### src/rtl/fifo_word_packer.sv
// fifo_word_packer
// Drains an 8-bit synchronous FIFO (registered read) and packs the bytes
// little-endian into BYTES-wide words on a valid/ready output stream.
// A flush pulse emits whatever partial word has been assembled; upper
// lanes of a partial word are zero and m_count reports the filled lanes.
module fifo_word_packer #(
    parameter int DW    = 8,
    parameter int BYTES = 4,
    parameter int CW    = 3
) (
    input  logic                clk,
    input  logic                rstn,
    input  logic                fifo_empty,
    output logic                fifo_pop,
    input  logic [DW-1:0]       fifo_dout,
    input  logic                flush,
    output logic                m_valid,
    input  logic                m_ready,
    output logic [DW*BYTES-1:0] m_data,
    output logic [CW-1:0]       m_count
);

    localparam int WW = DW * BYTES;
    localparam logic [CW-1:0] BYTES_C = CW'(BYTES);
    localparam logic [CW:0]   BYTES_W = (CW + 1)'(BYTES);

    // Assembly state: bytes captured so far and whether a pop is in flight.
    logic [CW-1:0] cnt_q, cnt_d;
    logic          pend_q, pend_d;
    logic          flushp_q, flushp_d;
    logic [WW-1:0] asm_q, asm_d;

    // Output stage.
    logic          m_valid_q, m_valid_d;
    logic [WW-1:0] m_data_q, m_data_d;
    logic [CW-1:0] m_count_q, m_count_d;

    // Lane occupancy including the byte that is still in flight; one extra
    // bit so that cnt == BYTES-1 plus a pending byte never wraps.
    logic [CW:0]   occ;
    logic [CW-1:0] cnt_inc;

    assign occ     = {1'b0, cnt_q} + {{CW{1'b0}}, pend_q};
    assign cnt_inc = cnt_q + CW'(1);

    // Pop whenever a free lane exists, no word is waiting downstream and no
    // flush is draining; gated by rstn so nothing pops during reset.
    assign fifo_pop = rstn && !fifo_empty && !m_valid_q &&
                      (occ < BYTES_W) && !flushp_q;

    assign m_valid = m_valid_q;
    assign m_data  = m_data_q;
    assign m_count = m_count_q;

    // Next-state: handshake, byte capture, word completion and flush emission.
    always_comb begin
        cnt_d     = cnt_q;
        pend_d    = fifo_pop;
        flushp_d  = flushp_q | flush;
        asm_d     = asm_q;
        m_valid_d = m_valid_q;
        m_data_d  = m_data_q;
        m_count_d = m_count_q;

        // Accepted word leaves; output registers return to zero.
        if (m_valid_q && m_ready) begin
            m_valid_d = 1'b0;
            m_data_d  = '0;
            m_count_d = '0;
        end

        // Read data arrives the cycle after the pop; drop it into lane cnt.
        if (pend_q) begin
            for (int i = 0; i < BYTES; i++) begin
                if (cnt_q == CW'(i)) begin
                    asm_d[i*DW +: DW] = fifo_dout;
                end
            end
            cnt_d = cnt_inc;
        end

        if (pend_q && (cnt_inc == BYTES_C)) begin
            // Last lane filled: hand the word to the output stage and start
            // the next word from an all-zero assembly register. A flush that
            // lands now stays pending and later finds cnt == 0, so no empty
            // word follows.
            m_valid_d = 1'b1;
            m_data_d  = asm_d;
            m_count_d = BYTES_C;
            cnt_d     = '0;
            asm_d     = '0;
        end else if (flushp_q && !pend_q && !m_valid_q) begin
            // Flush only once the in-flight byte has landed and the output
            // stage is free; an empty assembly simply retires the request.
            if (cnt_q != '0) begin
                m_valid_d = 1'b1;
                m_data_d  = asm_q;
                m_count_d = cnt_q;
                cnt_d     = '0;
                asm_d     = '0;
            end
            flushp_d = flush;
        end
    end

    // State registers; reset discards any partial or held word.
    always_ff @(posedge clk or negedge rstn) begin
        if (!rstn) begin
            cnt_q     <= '0;
            pend_q    <= 1'b0;
            flushp_q  <= 1'b0;
            asm_q     <= '0;
            m_valid_q <= 1'b0;
            m_data_q  <= '0;
            m_count_q <= '0;
        end else begin
            cnt_q     <= cnt_d;
            pend_q    <= pend_d;
            flushp_q  <= flushp_d;
            asm_q     <= asm_d;
            m_valid_q <= m_valid_d;
            m_data_q  <= m_data_d;
            m_count_q <= m_count_d;
        end
    end

endmodule

### config.mk
export PLATFORM = asap7
export DESIGN_NAME = fifo_word_packer
export DESIGN_NICKNAME = d
export VERILOG_FILES = /design/src/rtl/fifo_word_packer.sv
export SDC_FILE = /design/constraint.sdc
export NUM_CORES = 1
export LEC_CHECK = 0
export ABC_AREA = 0
export BUFFER_PORTS_ARGS = -buffer_cell BUFx2_ASAP7_75t_R
export CAP_MARGIN = 10
export CORE_MARGIN = 1.5
export CORE_UTILIZATION = 62
export CORNER = TC
export DETAILED_ROUTE_END_ITERATION = 10
export PLACE_DENSITY = 0.9
export REMOVE_ABC_BUFFERS = 1
export SETUP_SLACK_MARGIN = 10.0
export SYNTH_ARGS = -nofsm -noshare
export SYNTH_HDL_FRONTEND = slang
export SYNTH_SLANG_ARGS = --single-unit
### constraint.sdc
# times in ps, capacitances in fF
create_clock -name clk -period 560 [get_ports clk]
set_input_delay 112 -clock clk [delete_from_list [all_inputs] [get_ports clk]]
set_output_delay 112 -clock clk [all_outputs]
set_load 1 [all_outputs]
==> results of run 1 <==
-- kinds of logic after synthesis --
family / count (synthesis)
DFF: 73
other: 1
and+or+nand+nor: 101
xor gates and xnor gates: 1
buffers and inverters: 73
AOI/OAI and AO/OA: 73
-- power by group through the flow --
stage | logic, uW | clock network (uW) | registers (uW)
6_report | 147 | 99.2 | 201
5_1_grt | 155 | 104 | 203
4_1_cts | 147 | 99.3 | 201
3_5_place_dp | 146 | 0 | 205
3_3_place_gp | 143 | 0 | 205
2_1_floorplan | 106 | 0 | 201
-- Yosys cell counts, drive strengths merged --
cell type  count  area share
AND2          10       0.018
AND3           5      0.0089
AND4           1      0.0021
AO21          34       0.061
AO22           1      0.0027
AO221          1      0.0030
AO32           7       0.017
BUF           23       0.045
DFFASRHQN     73        0.56
INV           50       0.045
NAND2         51       0.092
NOR2           1      0.0018
NOR3           2      0.0092
OA21           1      0.0021
OA211         25       0.059
OAI21          2      0.0047
OAI22          2      0.0059
OR2            2      0.0036
OR3           27       0.048
OR4            2      0.0047
TIEHI          1     0.00089
XOR2           1      0.0033
-- per-stage QoR --
stage                     utilization  cells  power, uW  setup WS [ps]  hold WS (ps)
final                          0.7492    502      446.5          170.1         55.49
after CTS                      0.7492    502      447.1          176.0         54.75
after floorplan                     -    371      307.4          220.3         55.69
after global routing           0.7492    502      461.7          154.1         50.55
after global placement         0.7277    486      347.9          193.5         58.86
after detailed placement       0.7277    486      350.7          183.7         59.64
-- critical path, stage by stage, from the launching register on --
cell	delay, ps
DFFASRHQNx1	103
AND3x1	39
NOR3x1	113
NOR2x1	80
AO221x1	45
-- final timing paths --
kind                       startpoint          to  slack, ps  depth (start not counted)
min in group asynchronous        rstn   m_data[9]         98                          2
max reg2reg                  cnt_q[2]  m_data[30]        170                          4
min                           m_ready     m_valid         55                          2
max                          cnt_q[2]  m_data[30]        170                          4
max in group asynchronous        rstn    asm_q[5]        406                          2
min reg2reg                m_count[0]  m_count[0]         58                          1
-- cell type report --
cell class / instances / area [sq um]
clock buffers: 13 / 1.414
clock inverters: 3 / 0.2333
fillers: 368 / 19.19
inverters: 50 / 2.187
multi-input cells: 175 / 17.01
flip-flops and latches: 73 / 27.67
well taps: 64 / 1.866
tie cells: 73 / 3.193
repair buffers: 51 / 3.747
-- flip-flops by register name (all words and copies together) (netlist names) --
name,count
flushp_q,1
asm_q,32
m_data,32
pend_q,1
cnt_q,3
m_valid,1
m_count,3
-- routing by layer --
metal	up-vias	global-route usage
M1	1200	-
M2	1785	0.1771
M3	304	0.1667
M4	36	0.02446
M5	0	0.02430
M6	0	0
M7	-	0
==> results.sh, run 1 <==
export IMPL_p_int_uw=293.2
export IMPL_status="completed"
export IMPL_synth_area_sq_um=49.12
export IMPL_worst_pin_slew_ps=247.5
export IMPL_power_density_nw_per_um2=7789
export IMPL_rows=32
export IMPL_finalHoldViolCount=0
export IMPL_dr_max_layer_used="M5"
export IMPL_totalWireLength_microns=895
export IMPL_path_clk_slew_ps=34
export IMPL_numCtsBuffers=9
export IMPL_htreeDepth=3
export IMPL_globalplace_congestion=0.5412
export IMPL_hold_buffers=0
export IMPL_synth_compound_area_frac=0.1549
export IMPL_cp_max_fo=35
export IMPL_tns_ps=0
export IMPL_viasPerCell=6.624
export IMPL_grt_max_degree=74
export IMPL_avgSynthCellArea_sq_um=0.1525
export IMPL_die_area_sq_um=141.6
export IMPL_ant_nets=0
export IMPL_ys_ff_latch=73
export IMPL_synth_simple_area_share=0.1882
export IMPL_clkPwrFrac=0.222
export IMPL_grt_pass1_wl_microns=1454
export IMPL_final_cell_mix="DFFASRHQNx1, TIEHIx1, BUFx2"
export IMPL_clock_sinks=73
export IMPL_rsz0062_at_grt="no"
export IMPL_drc=0
export IMPL_die_h_microns=11.90
export IMPL_stdcell_area_sq_um=57.33
export IMPL_yosysSeqAreaShare=0.5634
export IMPL_cts_setup_buffers=0
export IMPL_critical_path_required_ps=618
export IMPL_drt_initial_drc_count=133
export IMPL_dr_wl_m4_microns=110
export IMPL_hpwl_microns=590.9
export IMPL_core_sq_um=76.52
export IMPL_io_pins=50
export IMPL_syn_to_final_growth_pct=16.71
export IMPL_grt_pass1_vias=3014
export IMPL_diodes=0
export IMPL_setup_viol_count_final=0
export IMPL_vdd_drop_max_mv=1.787
export IMPL_synthCells=322
export IMPL_skew_ps=6.629
export IMPL_tritoncts="built"
export IMPL_clock_latency_ps=64
export IMPL_dr_wl_m3_microns=458
export IMPL_io_buffers=49
export IMPL_startpoint_type="register"
export IMPL_slew_headroom=0.2267
export IMPL_max_freq_mhz=2565
export IMPL_synth_adder_area_share=0
export IMPL_period_share=0.6962
export IMPL_layout_drive_gt1_share=0.2511
export IMPL_clk_path_buf_depth=2
export IMPL_dieWidth_microns=11.90
export IMPL_cts_root_buf="BUFx2"
export IMPL_gr_total_overflow=0
export IMPL_synth_comb_area_leader="simple AND/OR/NAND/NOR gates"
export IMPL_wire_per_inst_microns=1.783
export IMPL_fin_crit_ps=389.9
export IMPL_dpl_cell_area_sq_um=55.68
export IMPL_yosysUniqueCellTypes=27
export IMPL_m2_length_microns=300
export IMPL_dr_pass1_iters=4
export IMPL_nNetsFinal=446
export IMPL_ctsResizeCount=0
export IMPL_gr_usage_all_layers=0.08027
export IMPL_switchingPower_uw=153.2
export IMPL_combPwrFrac=0.328
export IMPL_arrival_ps=448
export IMPL_path_class="reg -> reg"
export IMPL_vias=3325
export IMPL_power_switching_share=0.3432
export IMPL_holdCritPathClass="in -> reg"
export IMPL_synth_xor_area_frac=0.003265
export IMPL_leakagePower_uw=0.03771
export IMPL_floorplan_initialDensity=0.6420
export IMPL_cap_violations=0
export IMPL_cp_end_kind="register"
export IMPL_ys_warn_count=1
export IMPL_seqPwrFrac=0.450
export IMPL_slew_viol_final=0
No activity file was read; power rests on OpenSTA's default activity.
==> run 2: changes to the inputs <==
--- a/config.mk
+++ b/config.mk
@@ -9,10 +9,10 @@
 export BUFFER_PORTS_ARGS = -buffer_cell BUFx2_ASAP7_75t_R
 export CAP_MARGIN = 10
 export CORE_MARGIN = 1.5
-export CORE_UTILIZATION = 62
+export CORE_UTILIZATION = 52
 export CORNER = TC
 export DETAILED_ROUTE_END_ITERATION = 10
-export PLACE_DENSITY = 0.9
+export PLACE_DENSITY = 0.81
 export REMOVE_ABC_BUFFERS = 1
 export SETUP_SLACK_MARGIN = 10.0
 export SYNTH_ARGS = -nofsm -noshare
==> constraint.sdc (replaced) <==
# times in ps, capacitances in fF
create_clock -name clk -period 319 [get_ports clk]
set_input_delay 63.8 -clock clk [delete_from_list [all_inputs] [get_ports clk]]
set_output_delay 63.8 -clock clk [all_outputs]
set_load 1 [all_outputs]
==> results.sh, run 2 (synthesis results as in run 1) <==
export IMPL_status="completed"
export IMPL_cap_violations=0
export IMPL_path_class="reg -> out"
export IMPL_dr_pass1_iters=4
export IMPL_ff2ff_setup_slack_ps=28
export IMPL_period_share=0.9505
export IMPL_holdPathStages=2
export IMPL_numCtsBuffers=9
export IMPL_dp_cells=502
export IMPL_vias=3428
export IMPL_totalWireLength_microns=969
export IMPL_cp_end_kind="output port"
export IMPL_io_pins=50
export IMPL_path_clk_slew_ps=36
export IMPL_dr_wl_m3_microns=475
export IMPL_setup_viol_count_final=0
export IMPL_critPathMaxStageDelay_ps=69
export IMPL_holdCritPathClass="in -> reg"
export IMPL_drt_initial_drc_count=129
export IMPL_hpwl_microns=647.7
export IMPL_die_h_microns=12.72
export IMPL_combPwrFrac=0.353
export IMPL_cts_root_buf="BUFx2"
export IMPL_skew_ps=5.960
export IMPL_clk_path_buf_depth=2
export IMPL_crit_chain="BUFx6f -> AND4x1 -> AND3x1 -> BUFx3"
export IMPL_switchingPower_uw=273.4
export IMPL_critical_path_required_ps=255
export IMPL_r2r_cells=6
export IMPL_htreeDepth=3
export IMPL_worst_pin_slew_ps=169.6
export IMPL_tns_ps=0
export IMPL_worstSetupEndpoint="fifo_pop"
export IMPL_clock_latency_ps=64
export IMPL_grt_busiest_layer="M2"
export IMPL_cp_max_fo=6
export IMPL_startpoint_type="register"
export IMPL_power_total_uw=778.1
export IMPL_power_density_nw_per_um2=13040
export IMPL_max_freq_mhz=3298
export IMPL_diodes=0
export IMPL_finalHoldViolCount=0
export IMPL_ant_nets=0
export IMPL_final_cell_mix="DFFASRHQNx1, TIEHIx1, BUFx2"
export IMPL_floorplan_initialDensity=0.5377
export IMPL_cpMaxStageDelayCell="DFFASRHQNx1"
export IMPL_grt_pass1_vias=3055
export IMPL_grt_util_m2=0.1675
export IMPL_clock_sinks=73
export IMPL_use_m3=0.1442
export IMPL_vdd_drop_max_mv=4.298
export IMPL_core_sq_um=91.34
export IMPL_gr_total_overflow=0
export IMPL_clkPwrFrac=0.197
export IMPL_io_buffers=49
export IMPL_grt_pass1_wl_microns=1523
export IMPL_rows=35
export IMPL_power_switching_share=0.3514
export IMPL_layout_drive_gt1_share=0.2885
export IMPL_leakagePower_uw=0.04269
export IMPL_globalplace_congestion=0.5452
export IMPL_fin_cells=531
export IMPL_tritoncts="built"
export IMPL_slew_viol_final=0
export IMPL_hold_buffers=0
export IMPL_timing_rr_start="cnt_q[0]"
export IMPL_r2r_end="m_data[5]"
export IMPL_fin_crit_ps=303.2
export IMPL_grt_util_m4=0.01847
export IMPL_dieWidth_microns=12.72
export IMPL_arrival_ps=239
export IMPL_gr_usage_all_layers=0.07180
export IMPL_p_int_uw=504.6
export IMPL_nNetsFinal=470
export IMPL_worstSetupStartpoint="cnt_q[2]"
export IMPL_drc=0
export IMPL_dr_wl_m4_microns=123
export IMPL_seqPwrFrac=0.450
export IMPL_grt_max_degree=74
export IMPL_m2_length_microns=339
export IMPL_rsz0062_at_grt="yes"
export IMPL_slew_headroom=0.4700
export IMPL_wire_per_inst_microns=1.825
export IMPL_viasPerCell=6.456
export IMPL_die_area_sq_um=161.8
export IMPL_syn_to_final_growth_pct=21.43
==> run 2: area by class of cell <==
type	instances	area, sq um
clock inverter	4	0.3208
sequential	73	27.67
inverter	50	2.187
tap	70	2.041
timing repair buffer	74	6.065
fill	480	31.70
clock buffer	11	1.035
tie	73	3.193
multi-input combinational	176	17.13
==> run 2: worst max-delay path: cells and delay by family (launching register included) <==
kind,cells,cell delay [ps]
buf+inv,2,44
simple gates,2,62
flops,1,69
==> run 2: worst min path at each step <==
stage                             to  startpoint  slack, ps
after global placement    m_count[1]  m_count[1]         58
after detailed placement  m_count[0]  m_count[0]         57
after CTS                    m_valid     m_ready          8
final                        m_valid     m_ready          9
after floorplan             asm_q[0]        rstn         43
after global routing         m_valid     m_ready          4
==> run 2: what timing repair did <==
action / CTS / global route
hold endpoints to repair: 0 / 0
pin swaps: 0 / 2
setup buffers: 9 / 4
resized for setup: 1 / 1
gates cloned: 0 / 1
setup endpoints to repair: 1 / 24
==> run 2: metrics by stage <==
stage                       util  hold WS (ps)  setup slack, ps  instance area (sq um)
after floorplan                -         42.64           -20.69                  50.07
after global placement    0.6230         57.90            23.18                  56.91
after detailed placement  0.6230         57.41            19.01                  56.91
after CTS                 0.6477         8.147            12.40                  59.17
after global routing      0.6530         3.720            6.738                  59.65
final                     0.6530         8.503            15.79                  59.65
==> run 2: per-layer routing <==
metal / part of all wire / up-vias
M5: 0.032 / 0
M4: 0.13 / 44
M3: 0.49 / 284
M6: 0 / 0
M7: 0 / -
M1: - / 1250
M2: 0.35 / 1850
==> run 2: power groups by stage <==
stage          registers [uW]  logic [uW]  clock network [uW]
2_1_floorplan             353         187                   0
3_3_place_gp              359         262                   0
3_5_place_dp              360         264                   0
4_1_cts                   350         275                 154
5_1_grt                   354         291                 163
6_report                  350         275                 154
==> run 3: changes to the inputs <==
--- a/config.mk
+++ b/config.mk
@@ -5,14 +5,14 @@
 export SDC_FILE = /design/constraint.sdc
 export NUM_CORES = 1
 export LEC_CHECK = 0
-export ABC_AREA = 0
+export ABC_AREA = 1
 export BUFFER_PORTS_ARGS = -buffer_cell BUFx2_ASAP7_75t_R
 export CAP_MARGIN = 10
 export CORE_MARGIN = 1.5
-export CORE_UTILIZATION = 52
+export CORE_UTILIZATION = 54
 export CORNER = TC
 export DETAILED_ROUTE_END_ITERATION = 10
-export PLACE_DENSITY = 0.81
+export PLACE_DENSITY = 0.82
 export REMOVE_ABC_BUFFERS = 1
 export SETUP_SLACK_MARGIN = 10.0
 export SYNTH_ARGS = -nofsm -noshare
==> results.sh, run 3 <==
export IMPL_status="completed"
export IMPL_io_buffers=49
export IMPL_synthCells=458
export IMPL_rsz0062_at_grt="no"
export IMPL_rows=40
export IMPL_cp_max_fo=3
export IMPL_nNetsFinal=599
export IMPL_ys_warn_count=1
export IMPL_synth_area_leaders="DFFASRHQNx1, AOI21x1, OAI21x1"
export IMPL_io_pins=50
export IMPL_layout_drive_gt1_share=0.1929
export IMPL_tritoncts="built"
export IMPL_setup_viol_count_final=0
export IMPL_vias=4511
export IMPL_finalHoldViolCount=0
export IMPL_startpoint_type="register"
export IMPL_arrival_ps=235
export IMPL_synth_flop_cell="DFFASRHQNx1"
export IMPL_grt_pass1_wl_microns=2121
export IMPL_multi_input_area_sq_um=32.97
export IMPL_period_share=0.9369
export IMPL_die_area_sq_um=198.0
export IMPL_final_cell_mix="DFFASRHQNx1, TIEHIx1, AOI21x1"
export IMPL_ys_top_cells_by_count="DFFASRHQNx1, AOI21x1, INVx1, NOR2x1, OAI21x1"
export IMPL_dieWidth_microns=14.07
export IMPL_path_clk_slew_ps=23
export IMPL_min_delay_start="flush"
export IMPL_async_flop_share=1.000
export IMPL_worst_pin_slew_ps=145.7
export IMPL_vdd_drop_max_mv=6.371
export IMPL_timing_final_ws_setup_ps=20.13
export IMPL_cts_root_buf="BUFx4"
export IMPL_cp_end_kind="output port"
export IMPL_htreeDepth=3
export IMPL_power_density_nw_per_um2=13730
export IMPL_m2_length_microns=484
export IMPL_totalWireLength_microns=1278
export IMPL_syn_to_final_growth_pct=16.34
export IMPL_worstSetupStartpoint="pend_q"
export IMPL_clk_path_buf_depth=2
export IMPL_pre_cts_ws_ps=30.19
export IMPL_dr_pass1_iters=3
export IMPL_clock_sinks=73
export IMPL_yosysSeqAreaShare=0.4180
export IMPL_holdCritPathClass="in -> reg"
export IMPL_whs_ps=16.94
export IMPL_viasPerCell=6.723
export IMPL_path_class="reg -> out"
export IMPL_gr_usage_all_layers=0.08185
export IMPL_timing_rr_start="cnt_q[0]"
export IMPL_fin_crit_ps=298.9
export IMPL_cap_violations=0
export IMPL_floorplan_initialDensity=0.5565
export IMPL_max_freq_mhz=3346
export IMPL_clock_latency_ps=63
export IMPL_yosysUniqueCellTypes=25
export IMPL_yosysTopAreaCellShare=0.4180
export IMPL_die_h_microns=14.07
export IMPL_grt_max_degree=74
export IMPL_synth_area_sq_um=66.21
export IMPL_ys_ff_latch=73
export IMPL_numCtsBuffers=9
export IMPL_diodes=0
export IMPL_drt_initial_drc_count=72
export IMPL_r2r_cells=6
export IMPL_slew_headroom=0.5448
export IMPL_avgSynthCellArea_sq_um=0.1446
export IMPL_critical_path_required_ps=255
export IMPL_regArea_sq_um=27.67
export IMPL_gr_total_overflow=0
export IMPL_skew_ps=3.766
export IMPL_synth_most_common_cell="DFFASRHQNx1"
export IMPL_n_fill_cell=584
export IMPL_dr_wl_m4_microns=119
export IMPL_slew_viol_final=0
export IMPL_core_sq_um=119.0
export IMPL_wire_per_inst_microns=1.905
export IMPL_grt_pass1_vias=4218
export IMPL_dr_wl_m3_microns=647
export IMPL_globalplace_congestion=0.5307
export IMPL_ant_nets=0
export IMPL_yosys_area_top_type="DFFASRHQNx1"
export IMPL_hpwl_microns=885.2
export IMPL_drc=0
export IMPL_holdPathStages=2
export IMPL_leakagePower_uw=0.05481
## run 3: cell types whose count changed in the layout (fill, tap and decap cells not counted), moves of 15 or more
| cell | before | now |
|---|---|---|
| NAND2x1 | 50 | 22 |
| AOI21x1 | 0 | 72 |
| OAI21x1 | 2 | 48 |
| AO21x1 | 34 | 5 |
| NAND3x1 | 0 | 25 |
| NOR2x1 | 1 | 54 |
| AND4x1 | 1 | 16 |
| OA211x2 | 26 | 0 |
## run 3: timing repair
action                     in CTS  in global routing
setup endpoints to repair       1                  1
pin swaps                       1                  0
hold buffers                    0                  0
setup buffers                   3                  3
resized for setup               2                  0
hold endpoints to repair        0                  0
## run 3: final cells by class
type / instances / area share
well taps: 80 / 0.03029
tie cells: 73 / 0.04145
inverters: 63 / 0.03653
repair buffers: 76 / 0.07931
flip-flops and latches: 73 / 0.3593
clock inverters: 1 / 0.0009464
clock buffers: 15 / 0.02423
multi-input cells: 290 / 0.4280
## run 3: final timing paths
check,end,slack (ps)
max reg2reg,m_data[4],26
min in group asynchronous,m_data[28],30
min,flushp_q,17
max,fifo_pop,20
min reg2reg,asm_q[30],62
max in group asynchronous,asm_q[15],248
## run 3: layer usage
metal | GRT usage | part of all wire
M6 | 0 | 0
M5 | 0.02181 | 0.021
M2 | 0.1960 | 0.38
M4 | 0.01764 | 0.093
M3 | 0.1647 | 0.51
M7 | 0 | 0
## run 3: logic make-up (layout without fill, tap and decap cells)
kind of cell / count (synthesis) / after routing / synth area share
buffers and inverters: 94 / 155 / 0.08434
and+or+nand+nor: 162 / 162 / 0.2726
other: 1 / 73 / 0.0006606
DFF: 73 / 73 / 0.4180
AOI/OAI and AO/OA: 128 / 128 / 0.2244
## run 3: report_power, final
part	leakage (uW)	internal, uW	switching, uW
Combinational	0.0412	192	258
Clock	0.00241	107	93.0
Sequential	0.0112	342	65.4
Total	0.0548	641	416
## run 3: per-stage QoR
stage | power (uW) | area (sq um) | instances | util | TNS, ps
2_1_floorplan | 746.4 | 66.56 | 499 | - | -10789
3_3_place_gp | 854.9 | 74.49 | 649 | 0.6261 | 0
3_5_place_dp | 862.8 | 74.49 | 649 | 0.6261 | 0
4_1_cts | 1061 | 76.76 | 668 | 0.6452 | 0
5_1_grt | 1101 | 77.03 | 671 | 0.6474 | 0
6_report | 1058 | 77.03 | 671 | 0.6474 | 0
## run 3: critical path: stages, from the launching register on
cell and delay [ps]:
DFFASRHQNx1 74, NOR2x2 19, NAND2x1 18, NAND2x1 20
NOR2x1 17, BUFx2 23
